[src/rtl/uart_tx_frame.sv]
// UART frame serializer: start bit, DATA_WIDTH payload bits LSB first, optional parity, one or two stop bits.
// Latency: the start bit appears on TX_OUT in the cycle after the accepting edge; one bit per CLK.
// Backpressure: requests are taken only in IDLE; DATA_VALID and all inputs are ignored while BUSY.
// Optional feature: define UART_TX_MARK_SPACE_EN to enable the space/mark parity modes.
module uart_tx_frame #(
   parameter int DATA_WIDTH = 8
) (
   input  logic                  CLK,
   input  logic                  RST,
   input  logic [DATA_WIDTH-1:0] P_DATA,
   input  logic                  DATA_VALID,
   input  logic                  PAR_EN,
   input  logic [1:0]            PAR_TYP,
   input  logic                  STOP2,
   output logic                  TX_OUT,
   output logic                  BUSY,
   output logic                  PAR_BIT
);

   localparam int CW = (DATA_WIDTH > 1) ? $clog2(DATA_WIDTH) : 1;
   localparam logic [CW-1:0] LAST_BIT = CW'(DATA_WIDTH - 1);

   typedef enum logic [2:0] {
      IDLE   = 3'd0,
      START  = 3'd1,
      DATA   = 3'd2,
      PARITY = 3'd3,
      STOP   = 3'd4
   } state_t;

   state_t                state, state_nxt;
   logic [DATA_WIDTH-1:0] data_q, data_nxt;
   logic                  par_en_q, par_en_nxt;
   logic                  stop2_q, stop2_nxt;
   logic                  par_bit_nxt;
   logic                  tx_nxt;
   logic                  busy_nxt;
   logic [CW-1:0]         bit_cnt, bit_cnt_nxt;
   logic                  stop_cnt, stop_cnt_nxt;
   logic [1:0]            par_sel;
   logic                  par_calc;

   // Parity of the incoming payload for the requested mode; without the
   // mark/space option only the odd/even selector bit is honoured.
   always_comb begin
`ifdef UART_TX_MARK_SPACE_EN
      par_sel = PAR_TYP;
`else
      par_sel = PAR_TYP & 2'b01;
`endif
      case (par_sel)
         2'b00:   par_calc = ^P_DATA;
         2'b01:   par_calc = ~^P_DATA;
         2'b10:   par_calc = 1'b0;
         default: par_calc = 1'b1;
      endcase
   end

   // Next-state and next-output logic; TX_OUT is computed one cycle ahead so it leaves a flop.
   always_comb begin
      state_nxt    = state;
      data_nxt     = data_q;
      par_en_nxt   = par_en_q;
      stop2_nxt    = stop2_q;
      par_bit_nxt  = PAR_BIT;
      bit_cnt_nxt  = bit_cnt;
      stop_cnt_nxt = stop_cnt;
      tx_nxt       = 1'b1;
      case (state)
         IDLE: begin
            if (DATA_VALID) begin
               state_nxt   = START;
               data_nxt    = P_DATA;
               par_en_nxt  = PAR_EN;
               stop2_nxt   = STOP2;
               par_bit_nxt = par_calc;
               tx_nxt      = 1'b0;
            end
         end
         START: begin
            // Payload is shifted out of data_q so bit 0 is always the next to send.
            state_nxt   = DATA;
            tx_nxt      = data_q[0];
            data_nxt    = data_q >> 1;
            bit_cnt_nxt = '0;
         end
         DATA: begin
            if (bit_cnt == LAST_BIT) begin
               bit_cnt_nxt  = '0;
               stop_cnt_nxt = 1'b0;
               if (par_en_q) begin
                  state_nxt = PARITY;
                  tx_nxt    = PAR_BIT;
               end else begin
                  state_nxt = STOP;
                  tx_nxt    = 1'b1;
               end
            end else begin
               bit_cnt_nxt = bit_cnt + 1'b1;
               tx_nxt      = data_q[0];
               data_nxt    = data_q >> 1;
            end
         end
         PARITY: begin
            state_nxt    = STOP;
            stop_cnt_nxt = 1'b0;
         end
         STOP: begin
            if (stop2_q && !stop_cnt) begin
               stop_cnt_nxt = 1'b1;
            end else begin
               stop_cnt_nxt = 1'b0;
               state_nxt    = IDLE;
            end
         end
         default: state_nxt = IDLE;
      endcase
      busy_nxt = (state_nxt != IDLE);
   end

   // State, latched frame parameters and registered outputs; reset aborts any frame at once.
   always_ff @(posedge CLK or negedge RST) begin
      if (!RST) begin
         state    <= IDLE;
         data_q   <= '0;
         par_en_q <= 1'b0;
         stop2_q  <= 1'b0;
         PAR_BIT  <= 1'b0;
         bit_cnt  <= '0;
         stop_cnt <= 1'b0;
         TX_OUT   <= 1'b1;
         BUSY     <= 1'b0;
      end else begin
         state    <= state_nxt;
         data_q   <= data_nxt;
         par_en_q <= par_en_nxt;
         stop2_q  <= stop2_nxt;
         PAR_BIT  <= par_bit_nxt;
         bit_cnt  <= bit_cnt_nxt;
         stop_cnt <= stop_cnt_nxt;
         TX_OUT   <= tx_nxt;
         BUSY     <= busy_nxt;
      end
   end

endmodule

[config.mk]
export PLATFORM = ihp-sg13g2
export DESIGN_NAME = uart_tx_frame
export DESIGN_NICKNAME = d
export VERILOG_FILES = /design/src/rtl/uart_tx_frame.sv
export SDC_FILE = /design/constraint.sdc
export NUM_CORES = 1
export LEC_CHECK = 0
export ABC_AREA = 0
export BUFFER_PORTS_ARGS = -buffer_cell sg13g2_buf_2
export CORE_ASPECT_RATIO = 0.9
export CORE_MARGIN = 18
export CORE_UTILIZATION = 45
export CTS_CLUSTER_DIAMETER = 120
export CTS_CLUSTER_SIZE = 7
export DETAILED_ROUTE_END_ITERATION = 7
export PLACE_DENSITY_LB_ADDON = 0.05
export SETUP_SLACK_MARGIN = 0.5
export SYNTH_ARGS = -nofsm -noshare
export SYNTH_HDL_FRONTEND = slang
export SYNTH_SLANG_ARGS = --single-unit
[constraint.sdc]
create_clock -name CLK -period 0.95 [get_ports CLK]
set_input_delay 0.1425 -clock CLK [delete_from_list [all_inputs] [get_ports CLK]]
set_output_delay 0.1425 -clock CLK [all_outputs]
set_load 0.01 [all_outputs]
# ---- After elaboration in Yosys (flattened, before gate mapping)
# Index checks and enable logic that the tools add are counted.
dict set report classes {
  n_addsub 1
  muxes 18
  n_eq_ne 8
  n_reduce_logical 13
}
# operator n
set ops {}
lappend ops {{one-hot mux 8 bit (3 select lines)} 1}
lappend ops {{two-way mux 8 bit} 2}
lappend ops {{two-way mux 3 bit} 5}
lappend ops {{one-hot mux 3 bit (5 select lines)} 1}
lappend ops {{nonzero test 3 bit} 3}
lappend ops {{XNOR reduction 8 bit} 1}
lappend ops {{parity 8 bit} 1}
lappend ops {{== test 3 x 2 -> 1 bit (second input constant)} 2}
lappend ops {{== test 3 bit (second input constant)} 2}
lappend ops {{inequality test 2 bit (second input constant)} 3}
lappend ops {{one-hot mux 1 bit (3 select lines)} 2}
lappend ops {{one-hot mux 3 bit (2 select lines)} 1}
lappend ops {{two-way mux 1 bit} 5}
lappend ops {{AND reduction 2 bit} 2}
lappend ops {{adder 3 x 1 -> 3 bit (second input constant)} 1}
lappend ops {{== test 3 x 1 -> 1 bit (second input constant)} 1}
lappend ops {{zero test 3 bit} 1}
lappend ops {{AND reduction 3 bit} 1}
lappend ops {{zero test 2 bit} 1}
lappend ops {{one-hot mux 1 bit (2 select lines)} 1}
lappend ops {{nonzero test 2 bit} 1}
lappend ops {{logical AND 1 bit} 1}
lappend ops {{zero test 1 bit} 1}
dict set report word_totals {
  word_cells 49
  inputBits 15
  ff_bits 20
  output_inout_bits 3
}

# ---- Logic depth before layout (Yosys ltp)
# Gate-level depths: netlist of run 1.
dict set report depth {
  ltp_word 5
  depth_mapped 7
  mapped_depth_nobuf 5
}

# ---- Least setup slack after synthesis of run 1
# Ideal clock, no wire load.
dict set report synth_timing {
  path_type {flip-flop to flip-flop}
  startpoint {register state[1]}
  endpoint {register data_q[6]}
  slack_ns -0.005
  setup_ns 0.122
  path_buffers 1
  path_stages_with_launch 7
  arrival_time_ns 0.833
  required_time_ns 0.828
  synth_period_minus_slack_ns 0.955
  path_cell_list {dfrbpq_1 -> buf_16 -> inv_8 -> nand2_2 -> a21oi_2 -> mux2_1 -> mux2_1}
}
dict set report synth_between {
  elab_chain_cells 3
  word_cells_on_any_way 8
  classes_between {eq/ne: 4; mux: 1; reduce/logical: 3}
}
# item line
set synth_rtl {}
lappend synth_rtl {{start: declaration} 31} ;# state_t state, state_nxt;
lappend synth_rtl {{start signal: assignment} 134} ;# state <= state_nxt;
lappend synth_rtl {{== test 3 x 2 -> 1 bit, or another cell as far along} 69} ;# case (state)
lappend synth_rtl {{inequality test 2 bit (no source line) / nonzero test 3 bit (equally long branches)} n/a}
lappend synth_rtl {{AND reduction 3 bit (no source line)} n/a}
lappend synth_rtl {{end signal: assignment} 135} ;# data_q <= data_nxt;
lappend synth_rtl {{end: declaration} 32} ;# logic [DATA_WIDTH-1:0] data_q, data_nxt;
# Several ways; a longest one is shown, not always the timed one.
# A chain may end at the register's enable or synchronous reset.

# ---- Worst setup path in the final report of run 1
dict set report layout_timing {
  startpoint {register state[0]}
  endpoint {register stop2_q}
}
dict set report layout_between {
  elab_chain_cells 2
}
# item line
set layout_rtl {}
lappend layout_rtl {{zero test 3 bit} 69}
lappend layout_rtl {{AND reduction 2 bit (no source line)} n/a}
lappend layout_rtl {{end signal: assignment} 137} ;# stop2_q <= stop2_nxt;
lappend layout_rtl {{end: declaration} 34} ;# logic stop2_q, stop2_nxt;
# No other way between the ends.

==> results of run 1 <==
[stage by stage]
step | TNS, ns | setup WS, ns | total power [W]
after floorplan | 0 | 0.003066 | 0.003002
after CTS | 0 | 0.03524 | 0.003866
after detailed placement | 0 | 0.02050 | 0.003279
after global routing | -0.06025 | -0.01493 | 0.004182
final | 0 | 0.04087 | 0.003959
after global placement | 0 | 0.02370 | 0.003259
[registers in the layout, indices dropped and copies added, names as in the netlist]
name	flops
BUSY	1
PAR_BIT	1
TX_OUT	1
bit_cnt	3
data_q	8
par_en_q	1
state	3
stop2_q	1
stop_cnt	1
[final timing paths]
kind	start	end	slack, ns	cells after the start
setup / recovery	state[0]	stop2_q	0.04	6
hold / removal	P_DATA[7]	data_q[7]	0.13	3
setup reg to reg	state[0]	stop2_q	0.04	6
hold reg to reg	data_q[7]	data_q[7]	0.29	2
max in group asynchronous	RST	data_q[0]	0.57	2
min in group asynchronous	RST	bit_cnt[2]	0.18	1
[worst register-to-register path, stage by stage, from the launching register on]
cell,delay [ns]
dfrbpq_2,0.21
buf_1,0.07
buf_2,0.08
nor2_2,0.08
nand3_1,0.09
buf_2,0.12
mux2_1,0.14
[layout by cell type, fill, tap and decap left out, types with 2 or more instances in the layout]
| cell type | Yosys | routed |
|---|---|---|
| buf_2 | 0 | 26 |
| a21oi_1 | 8 | 6 |
| nor2b_1 | 3 | 3 |
| mux2_1 | 16 | 16 |
| nand2_2 | 1 | 3 |
| buf_8 | 0 | 6 |
| nand2_1 | 5 | 3 |
| o21ai_1 | 12 | 12 |
| xnor2_1 | 7 | 7 |
| nor3_2 | 0 | 2 |
| buf_4 | 3 | 6 |
| buf_1 | 1 | 16 |
| dfrbpq_2 | 0 | 7 |
| a21oi_2 | 1 | 3 |
| dfrbpq_1 | 20 | 13 |
| nor2_1 | 2 | 2 |
| nand2b_1 | 6 | 6 |
| nor2_2 | 2 | 2 |
| inv_1 | 3 | 3 |
| nand3_1 | 4 | 4 |
| a22oi_1 | 3 | 3 |
[area by class of cell]
| cell class | instances | area [sq um] |
|---|---|---|
| Fill cell | 240 | 1700 |
| Sequential cell | 20 | 992.5 |
| Multi-Input combinational cell | 79 | 959.8 |
| Timing Repair Buffer | 47 | 493.5 |
| Clock buffer | 7 | 87.09 |
| Inverter | 4 | 34.47 |
[repair_timing]
action	CTS	global route
hold endpoints to repair	0	0
setup buffers	10	4
pin swaps	12	5
setup endpoints to repair	23	23
gates cloned	0	0
resized for setup	15	9
[per-layer routing]
layer / global-route usage (%) / vias up
Metal5: 0 / -
Metal4: 0.1862 / 0
Metal3: 7.983 / 12
Metal2: 11.55 / 373
Metal1: - / 486
[power by group]
| group | total, W | switching [W] | internal [W] |
|---|---|---|---|
| Sequential | 0.00190 | 0.000180 | 0.00172 |
| Combinational | 0.00166 | 0.000654 | 0.00100 |
| Clock | 0.000406 | 0.000189 | 0.000217 |
[cell families (layout without fill, tap and decap cells)]
family                 after synthesis  after routing  synth area share [%]
AND/OR/NAND/NOR                     30             30                 13.64
XOR/XNOR                             8              8                 5.704
buffers and inverters                9             58                 6.417
multiplexers                        16             16                 14.26
flip-flops                          20             20                 48.13
AO/OA/AOI/OAI                       25             25                 11.85
==> flow_summary.json, run 1 <==
{
  "crit_top_cell": "buf_2",
  "synth.distinct_cells": 26,
  "slew_violations": 0,
  "clock-root-buffer": "buf_4",
  "drv_fanout": 0,
  "insertion_delay_ns": 0.19,
  "finalSetupViolations": 0,
  "cp_top_family": "buffers and inverters",
  "metal3_length_mm": 1.500,
  "hold_slack_ns": 0.1345,
  "synth_top_area_share_pct": 48.13,
  "grt_max_degree": 9,
  "finalClockSkew_ns": 0.004919,
  "drc": 0,
  "wl_metal4_um": 69,
  "period_share_pct": 95.70,
  "final_util_pct": 60.16,
  "topRoutingLayerUsed": "Metal4",
  "fin_area_sq_um": 2567,
  "drive_gt1_share_pct": 36.94,
  "cts_buffers": 5,
  "wire_per_inst_um": 21.53,
  "final_cells": 157,
  "initial_core_util_pct": 47.70,
  "path_class": "flop to flop",
  "coreArea_sq_um": 4267,
  "die_y_um": 99.81,
  "io_pins": 18,
  "grt_pass1_vias": 912,
  "worst_path_largest_cell_delay_ns": 0.21,
  "cts_hold_buf": 0,
  "dieArea_sq_um": 10670,
  "power_density_nw_per_um2": 1542,
  "cap_violations": 0,
  "cts_sinks": 20,
  "firstDrtPassIters": 4,
  "crit_required_ns": 1.02,
  "grt_overflow_total": 0,
  "syn-cell-area_sq_um": 2036,
  "placed_area_sq_um": 2263,
  "n_antenna_cell": 0,
  "cts.path.max_buffers": 2,
  "antenna_left": 0,
  "io_buffers": 16,
  "drt_iter0_drc": 49,
  "ys_seq_area_share_pct": 48.13,
  "critPathArrivalTime_ns": 0.98,
  "worstMarginPinSlew_ns": 0.1135,
  "max_slew_margin_pct": 95.47,
  "tapCellCount": 0,
  "min_path_type": "input port to flop",
  "synth.avg_cell_area_sq_um": 18.85,
  "max_freq_ghz": 1.100,
  "cts_tree": "built",
  "htreeDepth": 2,
  "yosysTopAreaCell": "dfrbpq_1",
  "peakVddDrop_mv": 10.52,
  "yosys-top-cells-count": "20 x dfrbpq_1, 16 x mux2_1, 12 x o21ai_1, 8 x a21oi_1, 7 x xnor2_1",
  "path_buf_inv": 3,
  "synth_area_leaders": "dfrbpq_1 48%, mux2_1 14%, o21ai_1 5.3%, xnor2_1 5.0%, a21oi_1 3.6%",
  "ys.flop_type": "dfrbpq_1",
  "status": "completed",
  "dp.cells": 136,
  "worstPathMaxFanout": 6,
  "fin_crit_ns": 0.9091,
  "yosysWarnings": 1,
  "syn_inst": 108,
  "startpoint_type": "flop",
  "grt_pass1_wl_mm": 5.292,
  "syn_to_final_growth_pct": 26.11,
  "synth-seq-cells": 20,
  "crit_chain": "buf_1 > buf_2 > nor2_2 > nand3_1 > buf_2 > mux2_1",
  "num-nets-final": 172,
  "cp-end-kind": "flop",
  "finalHoldViolations": 0,
  "yosysMostFrequentCell": "dfrbpq_1",
  "antenna_found_initial": 0,
  "vias": 871,
  "rows": 16,
  "wl_mm": 3.380,
  "synth_fp_nets": 123,
  "clk_pin_slew_ns": 0.04,
  "metal2_length_mm": 1.810,
  "slowest_stage": "dfrbpq_2",
  "dieWidth_um": 106.9,
  "rsz0062_at_grt": "true",
  "viasPerCell": 5.548,
  "p_leak_nw": 122.3,
  "place_congestion": 0.4700,
  "hpwl_mm": 2.567,
  "grt_util_all_layers_pct": 4.818
}
Power figures use the tool's default switching activity.
==> run 2: changes to the inputs <==
- CORE_UTILIZATION: 45 -> 30
==> run 2 against run 1 <==
- sequential share of layout area fell by 0.96 points
- core utilization down 20 points
- die area is 31% higher
- fmax is 0.55% lower
- non-clock buffer count rose by 4
- largest cell class unchanged
==> flow_summary.json, run 2 (synthesis gave the netlist of run 1 again) <==
{
  "wire_per_inst_um": 22.17,
  "viasPerCell": 5.512,
  "firstDrtPassIters": 4,
  "fin_area_sq_um": 2633,
  "hold_slack_ns": 0.1437,
  "metal2_length_mm": 1.920,
  "cts_sinks": 20,
  "htreeDepth": 2,
  "cts.path.max_buffers": 2,
  "cp-end-kind": "flop",
  "status": "completed",
  "period_share_pct": 96.23,
  "worstMarginPinSlew_ns": 0.1488,
  "final_cells": 162,
  "grt_pass1_wl_mm": 5.947,
  "multi_input_area_sq_um": 981.6,
  "n_fill_cell": 420,
  "insertion_delay_ns": 0.19,
  "die_y_um": 114.2,
  "layout_common_cells": "26 x buf_2, 20 x buf_1, 16 x mux2_1, 13 x dfrbpq_1, 12 x o21ai_1",
  "clock-root-buffer": "buf_4",
  "grt_pass1_vias": 986,
  "cts_hold_buf": 0,
  "crit_required_ns": 1.02,
  "place_congestion": 0.4670,
  "cap_violations": 0,
  "syn_to_final_growth_pct": 29.32,
  "largest_reg_flops": 8,
  "crit_top_cell": "buf_8",
  "drv_fanout": 0,
  "drt_iter0_drc": 49,
  "vias": 893,
  "n_antenna_cell": 0,
  "grt_max_degree": 9,
  "fin_crit_ns": 0.9142,
  "io_pins": 18,
  "dieArea_sq_um": 14020,
  "io_buffers": 16,
  "regArea_sq_um": 992.5,
  "startpoint_type": "flop",
  "wl_mm": 3.591,
  "cp_top_family": "flip-flops",
  "internal-power_w": 0.003019,
  "finalHoldViolations": 0,
  "total_power_w": 0.004085,
  "grt_util_all_layers_pct": 3.911,
  "hpwl_mm": 2.701,
  "rsz0062_at_grt": "true",
  "cts_tree": "built",
  "dieWidth_um": 122.8,
  "drc": 0,
  "drive_gt1_share_pct": 38.89,
  "num-nets-final": 176,
  "peakVddDrop_mv": 6.980,
  "reg.largest.list": "data_q (8), bit_cnt (3), state (3)",
  "metal3_length_mm": 1.661,
  "worst_path_largest_cell_delay_ns": 0.24,
  "largest_register": "data_q",
  "p_leak_nw": 258.4,
  "cts_buffers": 5,
  "wl_metal4_um": 9,
  "layout_commonest_cell": "buf_2",
  "antenna_left": 0,
  "slowest_stage": "dfrbpq_2",
  "power_density_nw_per_um2": 1552,
  "p_switching_w": 0.001066,
  "crit_chain": "buf_8 > o21ai_1 > nand3b_1 > buf_8 > mux2_1",
  "worstPathMaxFanout": 8,
  "combPwrFrac_pct": 43.3,
  "p_sw_share_pct": 26.09,
  "finalSetupViolations": 0,
  "clk_pin_slew_ns": 0.04,
  "p_seq_share_pct": 46.2,
  "slew_violations": 0,
  "finalClockSkew_ns": 0.002643,
  "coreArea_sq_um": 6532,
  "max_slew_margin_pct": 94.06,
  "grt_overflow_total": 0,
  "path_buf_inv": 2,
  "path_class": "flop to flop",
  "rows": 20,
  "min_path_type": "input port to flop",
  "max_freq_ghz": 1.094,
  "p_clk_share_pct": 10.5,
  "initial_core_util_pct": 31.17,
  "antenna_found_initial": 0,
  "dp.cells": 143,
  "tapCellCount": 0,
  "placed_area_sq_um": 2332,
  "critPathArrivalTime_ns": 0.99
}
==> run 2: changes by cell type in the layout (fill, tap and decap cells not counted), sizes merged <==
cell  delta
buf      +5
==> run 2: cell type report <==
class,count,area share (%)
repair buffers,51,20.12
flip-flops and latches,20,37.70
clock buffers,8,3.584
multi-input cells,79,37.28
inverters,4,1.309
==> run 2: per-stage QoR <==
stage	TNS [ns]	util (%)	setup WS [ns]
after floorplan	0	-	0.003066
after global placement	0	35.69	0.03500
after global routing	-0.1882	40.31	-0.03243
after CTS	0	39.11	0.02582
final	0	40.31	0.03580
after detailed placement	0	35.69	0.03109
==> run 2: layer usage <==
| metal | global-route usage [%] | vias up | part of all wire [%] |
|---|---|---|---|
| Metal1 | - | 498 | - |
| Metal2 | 9.371 | 391 | 53 |
| Metal3 | 6.680 | 4 | 46 |
| Metal4 | 0 | 0 | 0.25 |
| Metal5 | 0 | - | 0 |
==> run 2: final timing paths <==
kind / from / endpoint / slack [ns] / depth (start not counted)
worst min-delay path: PAR_EN / par_en_q / 0.14 / 2
worst max register to register: state[1] / data_q[6] / 0.04 / 5
min in group asynchronous: RST / data_q[6] / 0.19 / 1
worst min register to register: data_q[7] / data_q[7] / 0.30 / 2
worst max-delay path: state[1] / data_q[6] / 0.04 / 5
max in group asynchronous: RST / TX_OUT / 0.55 / 2
==> run 2: power groups by stage <==
stage	combinational, W	clock [W]	sequential (W)
2_1_floorplan	0.00114	0	0.00187
3_5_place_dp	0.00150	0	0.00189
4_1_cts	0.00166	0.000447	0.00189
3_3_place_gp	0.00148	0	0.00188
5_1_grt	0.00195	0.000485	0.00192
6_report	0.00177	0.000428	0.00189
==> run 2: repair_timing <==
item                                    4_1_cts  5_1_grt
resized for setup                            12       14
pin swaps                                     5        6
setup buffers                                 9        2
endpoints found under the setup margin       23       23
==> run 3: changes to the inputs <==
- PLACE_DENSITY_LB_ADDON: 0.05 -> default
==> run 3 against run 2 <==
- clock power fell by 1%
- sequential power barely moved
- fmax grew 0.36%
- critical endpoint is now data_q[4]
- clock skew shrank 0.0016 ns
- sequential share of layout area is 0.51 points lower
- combinational power about the same
- clock-buffer cell count stayed put
- final cell count grew 2.5%
- largest power group unchanged
==> flow_summary.json, run 3 (synthesis gave the netlist of run 1 again) <==
{
  "cap_violations": 0,
  "crit_required_ns": 1.03,
  "startpoint": "state[1]",
  "path_buf_inv": 2,
  "worst_path_largest_cell_delay_ns": 0.24,
  "dp.cells": 138,
  "dieArea_sq_um": 14020,
  "tapCellCount": 0,
  "worstMarginPinSlew_ns": 0.1407,
  "cts.path.max_buffers": 2,
  "insertion_delay_ns": 0.19,
  "io_pins": 18,
  "fin_crit_ns": 0.9109,
  "drv_fanout": 0,
  "dieWidth_um": 122.8,
  "grt_overflow_total": 0,
  "largest_reg_flops": 8,
  "status": "completed",
  "crit_top_cell": "mux2_1",
  "htreeDepth": 2,
  "grt_max_degree": 9,
  "peakVddDrop_mv": 11.43,
  "r2r_start": "state[1]",
  "drive_gt1_share_pct": 37.35,
  "crit_chain": "inv_8 > nand2_2 > a21oi_2 > buf_8 > mux2_1 > mux2_1",
  "rows": 20,
  "initial_core_util_pct": 31.17,
  "grt_pass1_vias": 1031,
  "grt_util_all_layers_pct": 4.050,
  "max_freq_ghz": 1.098,
  "viasPerCell": 5.741,
  "finalSetupViolations": 0,
  "startpoint_type": "flop",
  "place_congestion": 0.5145,
  "clock-root-buffer": "buf_4",
  "finalHoldViolations": 0,
  "rsz0062_at_grt": "true",
  "syn_to_final_growth_pct": 31.11,
  "drt_iter0_drc": 65,
  "cts_hold_buf": 0,
  "cts_buffers": 5,
  "wl_mm": 3.875,
  "final_util_pct": 40.86,
  "firstDrtPassIters": 4,
  "metal2_length_mm": 2.166,
  "period_share_pct": 95.88,
  "slew_violations": 0,
  "drc": 0,
  "max_slew_margin_pct": 94.39,
  "finalClockSkew_ns": 0.001092,
  "grt_pass1_wl_mm": 6.278,
  "path_class": "flop to flop",
  "cts_sinks": 20,
  "min_from": "STOP2",
  "vias": 953,
  "n_antenna_cell": 0,
  "p_leak_nw": 260.7,
  "cts_tree": "built",
  "layout_common_cells": "25 x buf_2, 24 x buf_1, 16 x mux2_1, 13 x dfrbpq_1, 12 x o21ai_1",
  "power_density_nw_per_um2": 1529,
  "critPathArrivalTime_ns": 0.99,
  "coreArea_sq_um": 6532,
  "antenna_left": 0,
  "io_buffers": 16,
  "cp_top_family": "multiplexers",
  "final_cells": 166,
  "reg.largest.list": "data_q (8), bit_cnt (3), state (3)",
  "hpwl_mm": 2.688,
  "largest_register": "data_q",
  "min_path_type": "input port to flop",
  "die_y_um": 114.2,
  "num-nets-final": 180,
  "clk_pin_slew_ns": 0.04,
  "slowest_stage": "dfrbpq_2",
  "metal3_length_mm": 1.666,
  "antenna_found_initial": 0,
  "wl_metal4_um": 43,
  "cp-end-kind": "flop",
  "wire_per_inst_um": 23.34,
  "worstPathMaxFanout": 8,
  "layout_commonest_cell": "buf_2"
}
run 3: cell types whose count changed in the layout (fill, tap and decap cells not counted):
cell,delta
and2_2,-1
buf_2,-1
and3_1,-1
buf_8,+1
and2_1,+1
a21oi_2,-1
a21oi_1,+1
buf_1,+4
and3_2,+1
run 3: path summary, 6_finish.rpt:
path | endpoint | slack [ns] | cells after the start
min in group asynchronous | data_q[3] | 0.18 | 1
max in group asynchronous | data_q[1] | 0.57 | 2
hold / removal | stop2_q | 0.15 | 2
setup reg to reg | data_q[4] | 0.04 | 6
setup / recovery | data_q[4] | 0.04 | 6
hold reg to reg | data_q[7] | 0.30 | 2
run 3: repair_timing:
item,CTS,global route
setup endpoints to repair,23,23
setup buffers,15,5
resized for setup,19,6
pin swaps,8,7
run 3: stage by stage:
stage	setup slack, ns	instance area [sq um]	setup TNS, ns	power [W]	hold WS, ns
floorplan	0.003066	2101	0	0.003002	0.2395
global placement	0.04741	2283	0	0.003252	0.2755
detailed placement	0.03915	2283	0	0.003316	0.2913
CTS	0.03005	2604	0	0.003969	0.1392
global route	-0.04342	2669	-0.2240	0.004324	0.1368
finish	0.03912	2669	0	0.004080	0.1467
run 3: area by class of cell:
cell class / count / area (sq um)
fill: 406 / 3863
timing repair buffer: 55 / 573.4
inverter: 4 / 34.47
clock buffer: 8 / 94.35
multi-input combinational: 79 / 974.3
sequential: 20 / 992.5
run 3: where the power goes:
group	total, W	switching (W)	internal [W]
Clock	0.000422	0.000193	0.000229
Sequential	0.00189	0.000171	0.00172
Combinational	0.00177	0.000730	0.00104
run 3: layer usage:
metal   GRT usage (%)  share of wire (%)  vias up
Metal5              0                  0        -
Metal4              0                1.1        0
Metal3          6.258                 43        8
Metal2          10.64                 56      442
Metal1              -                  -      503
